$ cat src/rtl/strb_tap_ctrl.sv
// rtl/strb_tap_ctrl.sv - tap controller for the 64-deep strobe delay line
// Optional calibration scan built only when STRB_TAP_SCAN_EN is defined.
module strb_tap_ctrl #(
    parameter int SETTLE = 64,
    parameter int CNT_W  = 8
) (
    input  logic             clk,
    input  logic             rst_n,
    input  logic             wr_valid,
    input  logic [5:0]       wr_tap,
    output logic             wr_ready,
    input  logic             scan_start,
    input  logic             strb_out,
    input  logic             ref_in,
    output logic [5:0]       tap,
    output logic             busy,
    output logic             scan_done,
    output logic [5:0]       best_tap,
    output logic [CNT_W-1:0] best_score
);

`ifdef STRB_TAP_SCAN_EN

    localparam int SET_W = $clog2(SETTLE + 1);
    localparam int TW    = (CNT_W > SET_W) ? CNT_W : SET_W;
    localparam logic [TW-1:0] SETTLE_LAST = TW'(SETTLE - 1);
    localparam logic [TW-1:0] WIN_LAST    = TW'((1 << CNT_W) - 2);

    typedef enum logic [2:0] {
        S_IDLE,
        S_SETTLE,
        S_MEASURE,
        S_COMPARE,
        S_DONE
    } state_t;

    state_t           state;
    state_t           state_next;
    logic [TW-1:0]    timer;
    logic [CNT_W-1:0] cnt;

    logic settle_end;
    logic win_end;
    logic last_tap;
    logic better;
    logic start_ok;

    assign settle_end = (timer == SETTLE_LAST);
    assign win_end    = (timer == WIN_LAST);
    assign last_tap   = (tap == 6'd63);
    assign better     = (cnt > best_score);
    // a simultaneous write wins over a scan request
    assign start_ok   = scan_start && !wr_valid;
    assign wr_ready   = (state == S_IDLE);

    always_ff @(posedge clk or negedge rst_n) begin
        if (!rst_n) begin
            state <= S_IDLE;
        end else begin
            state <= state_next;
        end
    end

    always_comb begin
        state_next = state;
        case (state)
            S_IDLE:    if (start_ok) state_next = S_SETTLE;
            S_SETTLE:  if (settle_end) state_next = S_MEASURE;
            S_MEASURE: if (win_end) state_next = S_COMPARE;
            S_COMPARE: state_next = last_tap ? S_DONE : S_SETTLE;
            S_DONE:    state_next = S_IDLE;
            default:   state_next = S_IDLE;
        endcase
    end

    always_ff @(posedge clk or negedge rst_n) begin
        if (!rst_n) begin
            tap        <= 6'd0;
            busy       <= 1'b0;
            scan_done  <= 1'b0;
            best_tap   <= 6'd0;
            best_score <= '0;
            timer      <= '0;
            cnt        <= '0;
        end else begin
            case (state)
                S_IDLE: begin
                    if (wr_valid) begin
                        tap <= wr_tap;
                    end else if (scan_start) begin
                        tap        <= 6'd0;
                        busy       <= 1'b1;
                        best_tap   <= 6'd0;
                        best_score <= '0;
                        timer      <= '0;
                    end
                end
                S_SETTLE: begin
                    if (settle_end) begin
                        timer <= '0;
                        cnt   <= '0;
                    end else begin
                        timer <= timer + 1'b1;
                    end
                end
                S_MEASURE: begin
                    // window length equals the counter maximum, so no saturation needed
                    cnt   <= cnt + CNT_W'(strb_out & ref_in);
                    timer <= win_end ? '0 : timer + 1'b1;
                end
                S_COMPARE: begin
                    if (better) begin
                        best_score <= cnt;
                        best_tap   <= tap;
                    end
                    if (last_tap) begin
                        // park on the winner so tap is valid in the scan_done cycle
                        tap       <= better ? tap : best_tap;
                        scan_done <= 1'b1;
                    end else begin
                        tap <= tap + 6'd1;
                    end
                end
                S_DONE: begin
                    scan_done <= 1'b0;
                    busy      <= 1'b0;
                end
                default: begin
                    busy      <= 1'b0;
                    scan_done <= 1'b0;
                end
            endcase
        end
    end

`else

    logic unused_scan_inputs;
    assign unused_scan_inputs = &{1'b0, scan_start, strb_out, ref_in};

    assign wr_ready   = rst_n;
    assign busy       = 1'b0;
    assign scan_done  = 1'b0;
    assign best_tap   = 6'd0;
    assign best_score = '0;

    always_ff @(posedge clk or negedge rst_n) begin
        if (!rst_n) begin
            tap <= 6'd0;
        end else if (wr_valid) begin
            tap <= wr_tap;
        end
    end

`endif

endmodule

$ cat config.mk
export PLATFORM = asap7
export DESIGN_NAME = strb_tap_ctrl
export DESIGN_NICKNAME = d
export VERILOG_FILES = /design/src/rtl/strb_tap_ctrl.sv
export SDC_FILE = /design/constraint.sdc
export NUM_CORES = 1
export LEC_CHECK = 0
export BUFFER_PORTS_ARGS = -buffer_cell BUFx2_ASAP7_75t_R
export CAP_MARGIN = 20
export CORE_AREA = 1 1 5.1 5.3
export CORNER = BC
export DETAILED_ROUTE_END_ITERATION = 6
export DIE_AREA = 0 0 6.1 6.3
export GPL_TIMING_DRIVEN = 0
export PLACE_DENSITY = 0.75
export REMOVE_ABC_BUFFERS = 1
export SLEW_MARGIN = 25
export SYNTH_ARGS = -nofsm -noshare
export SYNTH_HDL_FRONTEND = slang
export SYNTH_SLANG_ARGS = --single-unit
export TNS_END_PERCENT = 5
$ cat constraint.sdc
# times in ps, capacitances in fF
create_clock -name clk -period 110 [get_ports clk]
set_input_delay 11 -clock clk [delete_from_list [all_inputs] [get_ports clk]]
set_output_delay 11 -clock clk [all_outputs]
set_load 2 [all_outputs]
==> results of run 1 <==
metal layers:
layer | wire [microns] | global-route usage, % | vias up
M1 | - | - | 148
M2 | 28 | 5.66 | 186
M3 | 45 | 6.18 | 34
M4 | 21 | 4.01 | 16
M5 | 9 | 3.05 | 0
M6 | 0 | 0 | 0
M7 | 0 | 0 | -
layout make-up:
cell class	instances	area, sq um
clock buffer	3	0.219
fill	103	8.91
inverter	6	0.262
multi-input combinational	12	1.11
sequential	6	2.27
tap	30	0.875
tie	22	0.962
timing repair buffer	24	1.79
cell usage in the layout (no fill, tap or decap):
cell type | netlist | routed
BUFx3_ASAP7_75t_R | 0 | 3
AO21x2_ASAP7_75t_R | 4 | 4
TIEHIx1_ASAP7_75t_R | 1 | 6
TIELOx1_ASAP7_75t_R | 1 | 16
BUFx2_ASAP7_75t_R | 17 | 24
INVx1_ASAP7_75t_R | 6 | 6
DFFASRHQNx1_ASAP7_75t_R | 6 | 6
NOR2x1_ASAP7_75t_R | 6 | 6
AO21x1_ASAP7_75t_R | 2 | 2
worst paths after layout:
kind / startpoint / to / slack, ps / depth (start not counted)
worst min-delay path: rst_n / tap[2] / 3 / 3
min in group clk: wr_tap[3] / tap[3] / 9 / 3
worst max register to register: tap[1] / tap[1] / 16 / 3
worst min register to register: tap[3] / tap[3] / 54 / 2
worst max-delay path: tap[1] / tap[1] / 4 / 2
max in group asynchronous: rst_n / tap[0] / 94 / 3
cells in the mapped netlist:
| master | instances |
|---|---|
| AO21x1_ASAP7_75t_R | 2 |
| AO21x2_ASAP7_75t_R | 4 |
| BUFx2_ASAP7_75t_R | 17 |
| BUFx6f_ASAP7_75t_R | 1 |
| DFFASRHQNx1_ASAP7_75t_R | 6 |
| INVx1_ASAP7_75t_R | 6 |
| NOR2x1_ASAP7_75t_R | 6 |
| TIEHIx1_ASAP7_75t_R | 1 |
| TIELOx1_ASAP7_75t_R | 1 |
where the power goes:
part / switching [mW] / internal, mW
Sequential: 0.00560 / 0.0734
Combinational: 0.0314 / 0.0287
Clock: 0.0298 / 0.0362
through the flow:
step           instances  instance area, sq um  TNS [ps]
6_report             103                  7.49         0
4_1_cts              102                  7.38         0
3_5_place_dp          91                  6.58         0
3_3_place_gp          91                  6.58         0
5_1_grt              103                  7.49    -0.411
2_1_floorplan         46                  4.61         0
worst max-delay path: cells and delay by family (launching register included):
kind     cells  cell delay [ps]
flops        1               43
buf+inv      2               25
what timing repair did:
action                                 CTS  global route
setup endpoints to repair                0             3
setup buffers                            0             1
gates resized for setup                  0             2
hold buffers                             8             0
endpoints found under the hold margin   12             0
cell families after synthesis:
kind of cell / synth area share (%)
other: 1.71
buffers and inverters: 32.2
and+or+nand+nor: 10.3
AOI/OAI and AO/OA: 11.4
DFF: 44.4
==> results.txt, run 1 <==
- CTS placed an instance of BUFx2_ASAP7_75t_R at the clock tree root.
* Power consumption: 205 uW
* Ratio of cells with drive above 1 in the final layout: 42.5%
* Utilization after layout: 45.7%
* Wire length of the first global-routing pass: 171 microns
- Setup repair after global routing could not meet its margin everywhere.
- For the final database, setup skew stands at 0 ps.
- Max rail drop VDD: 5.18 mV
- Worst-Margin Slew: 39.2 ps
* Count of final hold-check violations: 0
- Of all nets on the critical path, the largest fanout is 2.
- Worst slack at placement: 30.3 ps
* Die height: 6.30 microns
- Maximum number of pins on one net before global-route repair: 13
* Type of destination of the critical path: output pin
- Port buffering added 15 buffers.
- Delay of the slowest critical-path stage: 43 ps
- Starting density of the core: 31.2%
* Library cell occupying the most area in the post-synthesis netlist: DFFASRHQNx1_ASAP7_75t_R
- Sequential cells were found to cover 44.4% of the synthesized design area.
* Type of origin of the critical path: flop
- For this run, the detailed router's first-pass iteration total came to 1.
- Counting flops and latches in the post-synthesis netlist gives 6.
- Worst relative slew slack: 87.7%
- Number of sinks driven by the clock tree: 6
- After detailed routing, the average wire length per cell comes to 1.01 microns.
- The run finished with clean final reports.
* Via density: 3.73
- The number of antenna diodes in the final layout is 0.
- Min-Delay Path Class: input pin to async pin
- Data arrives at the worst endpoint at 95 ps.
* Number of flip-flops in the largest register: 6
- Registers with the most flip-flops: tap: 6 flops
- Netlist cell types: 9
- Overall die area: 38.4 sq um
* Max clock buf depth: 2
- Cell Rows: 15
- Once detailed placement completed, the half-perimeter wirelength came to 84.5 microns.
* Latest clock arrival within the worst-skew pair: 26 ps
- Synthesis handed over a netlist of 44 instances.
- The number of global-route vias before repair came to 435.
- CTS built an H-tree with a depth of 1.
- Critical Setup Path Class: flop to output pin
- Tcrit/Tclk final: 96.6%
- Data on the critical path is required at its endpoint by 99 ps.
- Compared with the post-synthesis result, the final layout area differs by 46.4%.
- Worst setup slack after layout: 3.77 ps
- For this run, the number of Yosys warnings is 1.
- Placeable Area: 16.4 sq um
- Leakage power summed over all cells: 2.65 nW
- Slowest library cell on the worst path: DFFASRHQNx1_ASAP7_75t_R
* Remaining design rule violation count: 0
* Clock buffer count from CTS: 3
* Final routed wirelength across all metal layers: 104 microns
- Vias after detailed routing: 384
- Final critical path time including I/O delays and setup: 106 ps
* Cell area power density: 27400 nW/um^2
* Final setup vio count: 0
- Summed instance area of the synthesized netlist: 5.12 sq um
* Congestion Overflow GR: 0
* Max-Cap Viols: 0
* Chip Width: 6.10 microns
- Number of pins with negative max-slew slack in the final report: 0
- Per-instance average area after synthesis: 0.116 sq um
* Final nets: 87
- Overall Global Routing Usage: 3.74%
* Maximum operating frequency: 9410 MHz
- Yosys top cell area share: 44.4%
- Register containing the most flip-flops in the final layout: tap
- The signal on the critical path passes through INVx1, BUFx2.
* Top cells by area, synth: DFFASRHQNx1_ASAP7_75t_R (44%), BUFx2_ASAP7_75t_R (24%), NOR2x1_ASAP7_75t_R (10%)
- Hold slack final: 3.18 ps
- In this run the count of I/O pins placed on the die edge is 35.
- Antenna Nets Post-Route: 0
- Final RePlAce weighted congestion: 0.481
- Worst-path clk slew: 10 ps
- For this block, the initial DRC count from the detailed router was 0.
- TritonCTS built the clock tree.
Power figures use the tool's default switching activity.
==> run 2: changes to the inputs <==
--- a/config.mk
+++ b/config.mk
@@ -5,6 +5,7 @@
 export SDC_FILE = /design/constraint.sdc
 export NUM_CORES = 1
 export LEC_CHECK = 0
+export ABC_AREA = 1
 export BUFFER_PORTS_ARGS = -buffer_cell BUFx2_ASAP7_75t_R
 export CAP_MARGIN = 20
 export CORE_AREA = 1 1 5.1 5.3
@@ -12,7 +13,7 @@
 export DETAILED_ROUTE_END_ITERATION = 6
 export DIE_AREA = 0 0 6.1 6.3
 export GPL_TIMING_DRIVEN = 0
-export PLACE_DENSITY = 0.75
+export PLACE_DENSITY = 0.78
 export REMOVE_ABC_BUFFERS = 1
 export SLEW_MARGIN = 25
 export SYNTH_ARGS = -nofsm -noshare
==> results.txt, run 2 <==
- The maximum clock insertion buffer count was 2 (unchanged).
* Per-instance average area after synthesis: 0.127 sq um (+9.1%)
- The total overflow reported by the global router is 0 (unchanged).
- Count of input and output buffers: 15 (unchanged)
- Number of global-route vias before repair: 405 (-6.9%)
- Number of pins with negative max-slew slack in the final report: 0 (unchanged)
* Maximum number of pins on one net before global-route repair: 13 (unchanged)
- The tree is rooted in a BUFx2_ASAP7_75t_R.
- The sink count of the clock tree was 6 (unchanged).
* Share of power burned in the clock network: 31.4% (-0.8 points)
- The worst setup path is captured at an output pin.
* Number of flip-flops in the largest register: 6 (unchanged)
- The detail-routed net length per standard cell was 1.02 microns (+0.96%).
* HPWL after DPL: 87.2 microns (+3.2%)
- The library cell used most frequently in the layout, excluding fill and tap cells, is BUFx2_ASAP7_75t_R.
* Fraction of power consumed by combinational cells: 30.2% (+0.9 points)
* Setup slack of the worst register-to-register path: 29 ps (+13 ps)
- Max rail drop VDD: 3.93 mV (-24%)
- The number of nets in the layout was 87 (unchanged).
- Hold slack final: 4.50 ps (+1.31 ps)
* Utilization after layout: 47.9% (+2.2 points)
* Initial drt markers: 0 (unchanged)
- The critical path starts at tap[1].
* Count of final hold-check violations: 0 (unchanged)
- Starting density of the core: 34.0% (+2.8 points)
* Final setup vio count: 0 (unchanged)
- Worst-Margin Slew: 60.5 ps (+21.2 ps)
* Sum of M4 wire segment lengths after detailed routing: 16 microns (-24%)
- More flip-flops sit in one register than any other, and that register is tap.
- The floorplan die height was 6.30 microns (unchanged).
* Switch share: 34.2% (+1.6 points)
* Run status: complete, no violations
- The overall power consumption was 206 uW (+0.59%).
- Slowest library cell on the worst path: DFFASRHQNx1_ASAP7_75t_R
* Maximum operating frequency: 9350 MHz (-0.63%)
- The post-route M2 wirelength was 31 microns (+11%).
- Max-Cap Viols: 0 (unchanged)
- The required time at the worst-slack endpoint was 99 ps (about the same).
- In the layout the commonest cells are BUFx2_ASAP7_75t_R (23), TIELOx1_ASAP7_75t_R (16).
- Via density: 3.69 (-1.0%)
* Most repeated cell in the gate-level netlist after synthesis: BUFx2_ASAP7_75t_R
- Worst-path clk slew: 9 ps (about the same)
- The share of cells above drive strength 1 is 42.5% (unchanged).
- STA classifies the critical path startpoint as a flop.
- Antenna Nets Post-Route: 0 (unchanged)
- The non-filler instance count after layout came to 103 (unchanged).
- The setup TNS after final layout came to 0 ps (unchanged).
* Arrival time at the worst endpoint: 96 ps (about the same)
* Final critical path time including I/O delays and setup: 107 ps (+0.674 ps)
- Cell Rows: 15 (unchanged)
- Netlist cell types: 9 (unchanged)
* Final routed wirelength across all metal layers: 105 microns (+0.96%)
* Inst Count DP: 91 (unchanged)
- The final standard cell area without fillers was 7.86 sq um (+4.9%).
- First-pass detailed-route iteration total: 1 (unchanged)
- After synthesis, the most frequently instantiated cells are BUFx2_ASAP7_75t_R (17), DFFASRHQNx1_ASAP7_75t_R (6), INVx1_ASAP7_75t_R (6), OAI21x1_ASAP7_75t_R (6), NAND2x2_ASAP7_75t_R (4).
- The number of diodes is 0 (unchanged).
- The normalized max-slew margin came to 81.1% (-6.6 points).
- Int Pwr: 136 uW (-1.8%)
* Final RePlAce weighted congestion: 0.463 (-3.7%)
- The worst reg2reg path depth was 2 (-1).
* Post-synthesis sequential element count: 6 (unchanged)
- Critical Path, Cell by Cell: INVx1, BUFx3
* Async SR Flop Fraction: 100% (unchanged)
- The placeable core area was 16.4 sq um (unchanged).
* Wire length of the first global-routing pass: 174 microns (+1.8%)
- Clock tree from TritonCTS: built
- Number of warnings reported in the yosys synthesis log: 1 (unchanged)
* Library cell occupying the most area in the post-synthesis netlist: DFFASRHQNx1_ASAP7_75t_R
- Top cells by area, synth: DFFASRHQNx1_ASAP7_75t_R (41%), BUFx2_ASAP7_75t_R (22%), OAI21x1_ASAP7_75t_R (13%)
* I/O pins: 35 (unchanged)
* Min-Delay Path Class: input pin to async pin
- Fill cells: 101 (-1.9%)
- The maximum fanout count along the critical path came to 2 (unchanged).
- The net switching power came to 70.6 uW (+5.6%).
- Routed wire length on M3: 45 microns (unchanged)
* Chip Width: 6.10 microns (unchanged)
- The delay of the slowest cell on the worst path is 45 ps (+2 ps).
* Registers with the most flip-flops: tap: 6 flops
* Vias after detailed routing: 380 (-1.0%)
- Leakage power summed over all cells: 3.06 nW (+15%)
- The TritonCTS buffer count is 3 (unchanged).
- Placed cell areas: 6.93 sq um (+5.3%)
- Compared with the post-synthesis result, the final layout area differs by 40.7%.
- The setup path with the least slack is of type flop to output pin.
* Worst flop-to-flop path startpoint: tap[5]
- Overall Global Routing Usage: 3.86% (+0.12 points)
- Count of H-tree levels built during CTS: 1 (unchanged)
- The area enclosed by the die boundary came to 38.4 sq um (unchanged).
- Top_reg_cell synth: DFFASRHQNx1_ASAP7_75t_R
- Worst setup slack after layout: 3.10 ps (-0.674 ps)
- Summed instance area of the synthesized netlist: 5.58 sq um (+9.1%)
- The worst clock skew is 0 ps (unchanged).
- The share of the clock period used by the worst path came to 97.2% (+0.61 points).
* Proportion of synthesized chip area in sequential cells: 40.7% (-3.7 points)
- Remaining design rule violation count: 0 (unchanged)
* Worst slack at placement: 27.1 ps (-3.21 ps)
- The clock insertion delay at the later pin of the skew report is 26 ps (about the same).
* Sequential cell fraction of total power: 38.4% (about the same)
* Cell area power density: 26300 nW/um^2 (-4.1%)
- Last element of the critical path: tap[1]
- The endpoint identified for the worst register-to-register timing path is tap[5].
- Unrepaired setup endpoints after global routing: yes
* Yosys top cell area share: 40.7% (-3.7 points)
- The instance count of the mapped netlist is 44 (unchanged).
==> run 2: changes by cell type after synthesis, sizes merged <==
cell and delta:
NAND2 +6, NOR2 -6, AO21 -6, OAI21 +6
==> run 2: metal layers <==
metal,vias up,part of all wire [%],track usage [%]
M2,174,30,6.43
M1,148,-,-
M5,0,10,3.37
M4,17,15,3.44
M6,0,0,0
M7,-,0,0
M3,41,43,6.27
==> run 2: how the worst min path moves through the flow <==
stage | start | endpoint | slack [ps] | cells past startpoint
final | rst_n | tap[0] | 4 | 3
after global routing | rst_n | tap[0] | 4 | 3
after CTS | rst_n | tap[0] | 5 | 3
after detailed placement | rst_n | tap[4] | 16 | 1
after global placement | rst_n | tap[4] | 16 | 1
after floorplan | rst_n | tap[0] | -6 | 0
==> run 2: kinds of logic after synthesis <==
kind of cell	after synthesis	synth area share (%)
AOI/OAI and AO/OA	6	12.5
DFF	6	40.7
and+or+nand+nor	6	13.6
other	2	1.57
buffers and inverters	24	31.6
==> run 2: power by group through the flow <==
stage / clock network, mW / registers (mW) / logic (mW)
floorplan: 0 / 0.0800 / 0.0271
global placement: 0 / 0.0805 / 0.0518
detailed placement: 0 / 0.0808 / 0.0526
CTS: 0.0655 / 0.0797 / 0.0587
global route: 0.0696 / 0.0797 / 0.0665
finish: 0.0648 / 0.0792 / 0.0624
==> run 2: critical path, delay by kind of cell, from the launching register on <==
kind,cells,cell delay [ps]
DFF,1,45
buffers and inverters,2,24
==> run 2: area by class of cell <==
cell class | count | area [sq um] | share of cell area, %
Tie cell | 22 | 0.962 | 12.2
Tap cell | 30 | 0.875 | 11.1
Sequential cell | 6 | 2.27 | 28.9
Timing Repair Buffer | 24 | 1.81 | 23.0
Inverter | 6 | 0.262 | 3.34
Multi-Input combinational cell | 12 | 1.46 | 18.6
Clock buffer | 3 | 0.219 | 2.78
==> run 2: timing repair <==
action / CTS / global route
endpoints found under the hold margin: 12 / 0
setup endpoints to repair: 0 / 4
hold buffers: 8 / 0
gates resized for setup: 0 / 3
setup buffers: 0 / 1
==> run 3: changes to the inputs <==
==> constraint.sdc (replaced) <==
# times in ps, capacitances in fF
create_clock -name clk -period 110 [get_ports clk]
set_input_delay 11 -clock clk [delete_from_list [all_inputs] [get_ports clk]]
set_output_delay 11 -clock clk [all_outputs]
set_load 1 [all_outputs]
==> results.txt, run 3 (same netlist as run 2, synthesis figures left out) <==
- The level count of the clock H-tree came to 1 (unchanged).
- The first-pass iteration count of the detailed router was 1 (unchanged).
- The overall power consumption came to 195 uW (-5.4%).
* Initial drt markers: 0 (unchanged)
- The power per unit of standard cell area was 25300 nW/um^2 (-3.8%).
- Antenna Nets Post-Route: 0 (unchanged)
- Final RePlAce weighted congestion: 0.463 (unchanged)
* Overall Global Routing Usage: 3.86% (unchanged)
- The global-route wire length before repair came to 174 microns (unchanged).
- The final design utilization came to 47.1% (-0.80 points).
* Buffers inserted during post-CTS setup optimization: 0 (unchanged)
* Most frequent cells in the layout: BUFx2_ASAP7_75t_R (26), TIELOx1_ASAP7_75t_R (16)
- The clock-pin slew reported for the worst setup and hold paths after clock tree synthesis was 9 ps (about the same).
* Hold slack final: 4.46 ps (-0.0322 ps)
- Leakage power summed over all cells: 2.92 nW (-4.4%)
- Number of diodes: 0 (unchanged)
- The standard-cell row count was 15 (unchanged).
* Latest clock arrival within the worst-skew pair: 26 ps (about the same)
- Remaining design rule violation count: 0 (unchanged)
- Worst-Margin Slew: 60.2 ps (-0.276 ps)
* Average wire per cell in the routed design: 1.00 microns (-1.9%)
* Final-layout setup total negative slack: 0 ps (unchanged)
- Run status: complete, no violations
- The count of buffers from port buffering was 15 (unchanged).
- The number of global-route vias before repair is 405 (unchanged).
- Starting density of the core: 34.0% (unchanged)
* Maximum operating frequency: 9500 MHz (+1.5%)
- The data arrival time of the worst path was 94 ps (-2 ps).
* Placed cell areas: 6.93 sq um (unchanged)
- Final setup vio count: 0 (unchanged)
- The worst setup path is of the flop to output pin kind.
- Count of final hold-check violations: 0 (unchanged)
- Area of the multi-input gates: 1.46 sq um (unchanged)
* Maximum number of pins on one net before global-route repair: 13 (unchanged)
- Register cell area after layout: 2.27 sq um (unchanged)
- Worst relative slew slack: 81.2% (+0.086 points)
* Overall die area: 38.4 sq um (unchanged)
- The final-report max-slew violation count is 0 (unchanged).
- Layout Area Growth over Synthesis: 38.4%
* Most common library cell in the layout ignoring fill and taps: BUFx2_ASAP7_75t_R
- The number of gates resized after cts is 0 (unchanged).
- Max-Cap Viols: 0 (unchanged)
* Congestion Overflow GR: 0 (unchanged)
* Ratio of cells with drive above 1 in the final layout: 41.7% (-0.80 points)
* Register containing the most flip-flops in the final layout: tap
- Vias after detailed routing: 375 (-1.3%)
- The maximum clock insertion buffer count is 2 (unchanged).
- Setup repair after global routing left no endpoint under its margin.
- The required time at the worst-slack endpoint was 99 ps (about the same).
- The root buffer cell chosen for the clock tree is BUFx2_ASAP7_75t_R.
- STA classifies the critical path startpoint as a flop.
- The sink count of the clock tree came to 6 (unchanged).
- Post-route cell area: 7.73 sq um (-1.7%)
- Final critical path time including I/O delays and setup: 105 ps (-1.62 ps)
* Worst-path maximum fanout: 2 (unchanged)
- Tcrit/Tclk final: 95.7% (-1.5 points)
- Final routed wirelength across all metal layers: 102 microns (-2.9%)
- Final nets: 86 (-1.1%)
- Registers with the most flip-flops: tap: 6 flops
* Clock buffer count from CTS: 3 (unchanged)
- The floorplan die height was 6.30 microns (unchanged).
* I/O pins: 35 (unchanged)
- Fill cells: 102 (+0.99%)
* Placeable Area: 16.4 sq um (unchanged)
- Sum of M4 wire segment lengths after detailed routing: 17 microns (+6.3%)
- Max rail drop VDD: 3.40 mV (-14%)
- The worst register-to-register path begins at tap[1].
- Min-Delay Path Class: input pin to async pin
* Routed wire length on M3: 43 microns (-4.4%)
- Number of flip-flops in the largest register: 6 (unchanged)
- Clock tree skew after final layout: 0 ps (unchanged)
* Type of destination of the critical path: output pin
- HPWL after DPL: 87.2 microns (unchanged)
- Number of buffers inserted by hold repair at cts: 8 (unchanged)
- In this run the worst setup path begins at tap[2].
* Via density: 3.68 (-0.35%)
- The die boundary width is 6.10 microns (unchanged).
- TritonCTS built the clock tree.
- The post-route M2 wirelength was 30 microns (-3.2%).
[run 3: cell types whose count changed in the layout (fill, tap and decap cells not counted), sizes merged]
cell  before  now
BUF       27   26
[run 3: layout make-up]
type	instances	share of cell area, %
repair buffers	23	21.7
inverters	6	3.40
multi-input cells	12	18.9
flip-flops and latches	6	29.4
clock buffers	3	2.83
well taps	30	11.3
tie cells	22	12.5
[run 3: per-layer routing]
layer | vias to the layer above | GRT usage, % | part of all wire, %
M4 | 17 | 3.44 | 17
M6 | 0 | 0 | 0
M2 | 171 | 6.43 | 29
M5 | 0 | 3.37 | 11
M1 | 146 | - | -
M7 | - | 0 | 0
M3 | 41 | 6.27 | 42
[run 3: through the flow]
| step | setup WS (ps) | instances |
|---|---|---|
| finish | 4.71 | 102 |
| global route | 0.461 | 102 |
| CTS | 3.87 | 102 |
| detailed placement | 27.1 | 91 |
| global placement | 28.6 | 91 |
| floorplan | 42.2 | 46 |
[run 3: worst max-delay path, stage by stage, from the launching register on]
cell and delay, ps:
DFFASRHQNx1_ASAP7_75t_R 45, INVx1_ASAP7_75t_R 9, BUFx2_ASAP7_75t_R 14
[run 3: final timing paths]
kind,endpoint,slack (ps),cells after the start
setup reg to reg,tap[1],38,1
min in group clk,tap[1],8,4
hold / removal,tap[0],4,3
hold reg to reg,tap[4],38,1
setup / recovery,tap[2],5,2
max in group asynchronous,tap[4],94,3
[run 3: power by group]
group	internal (mW)	switching, mW
sequential	0.0734	0.00610
combinational	0.0231	0.0279
clock	0.0362	0.0286
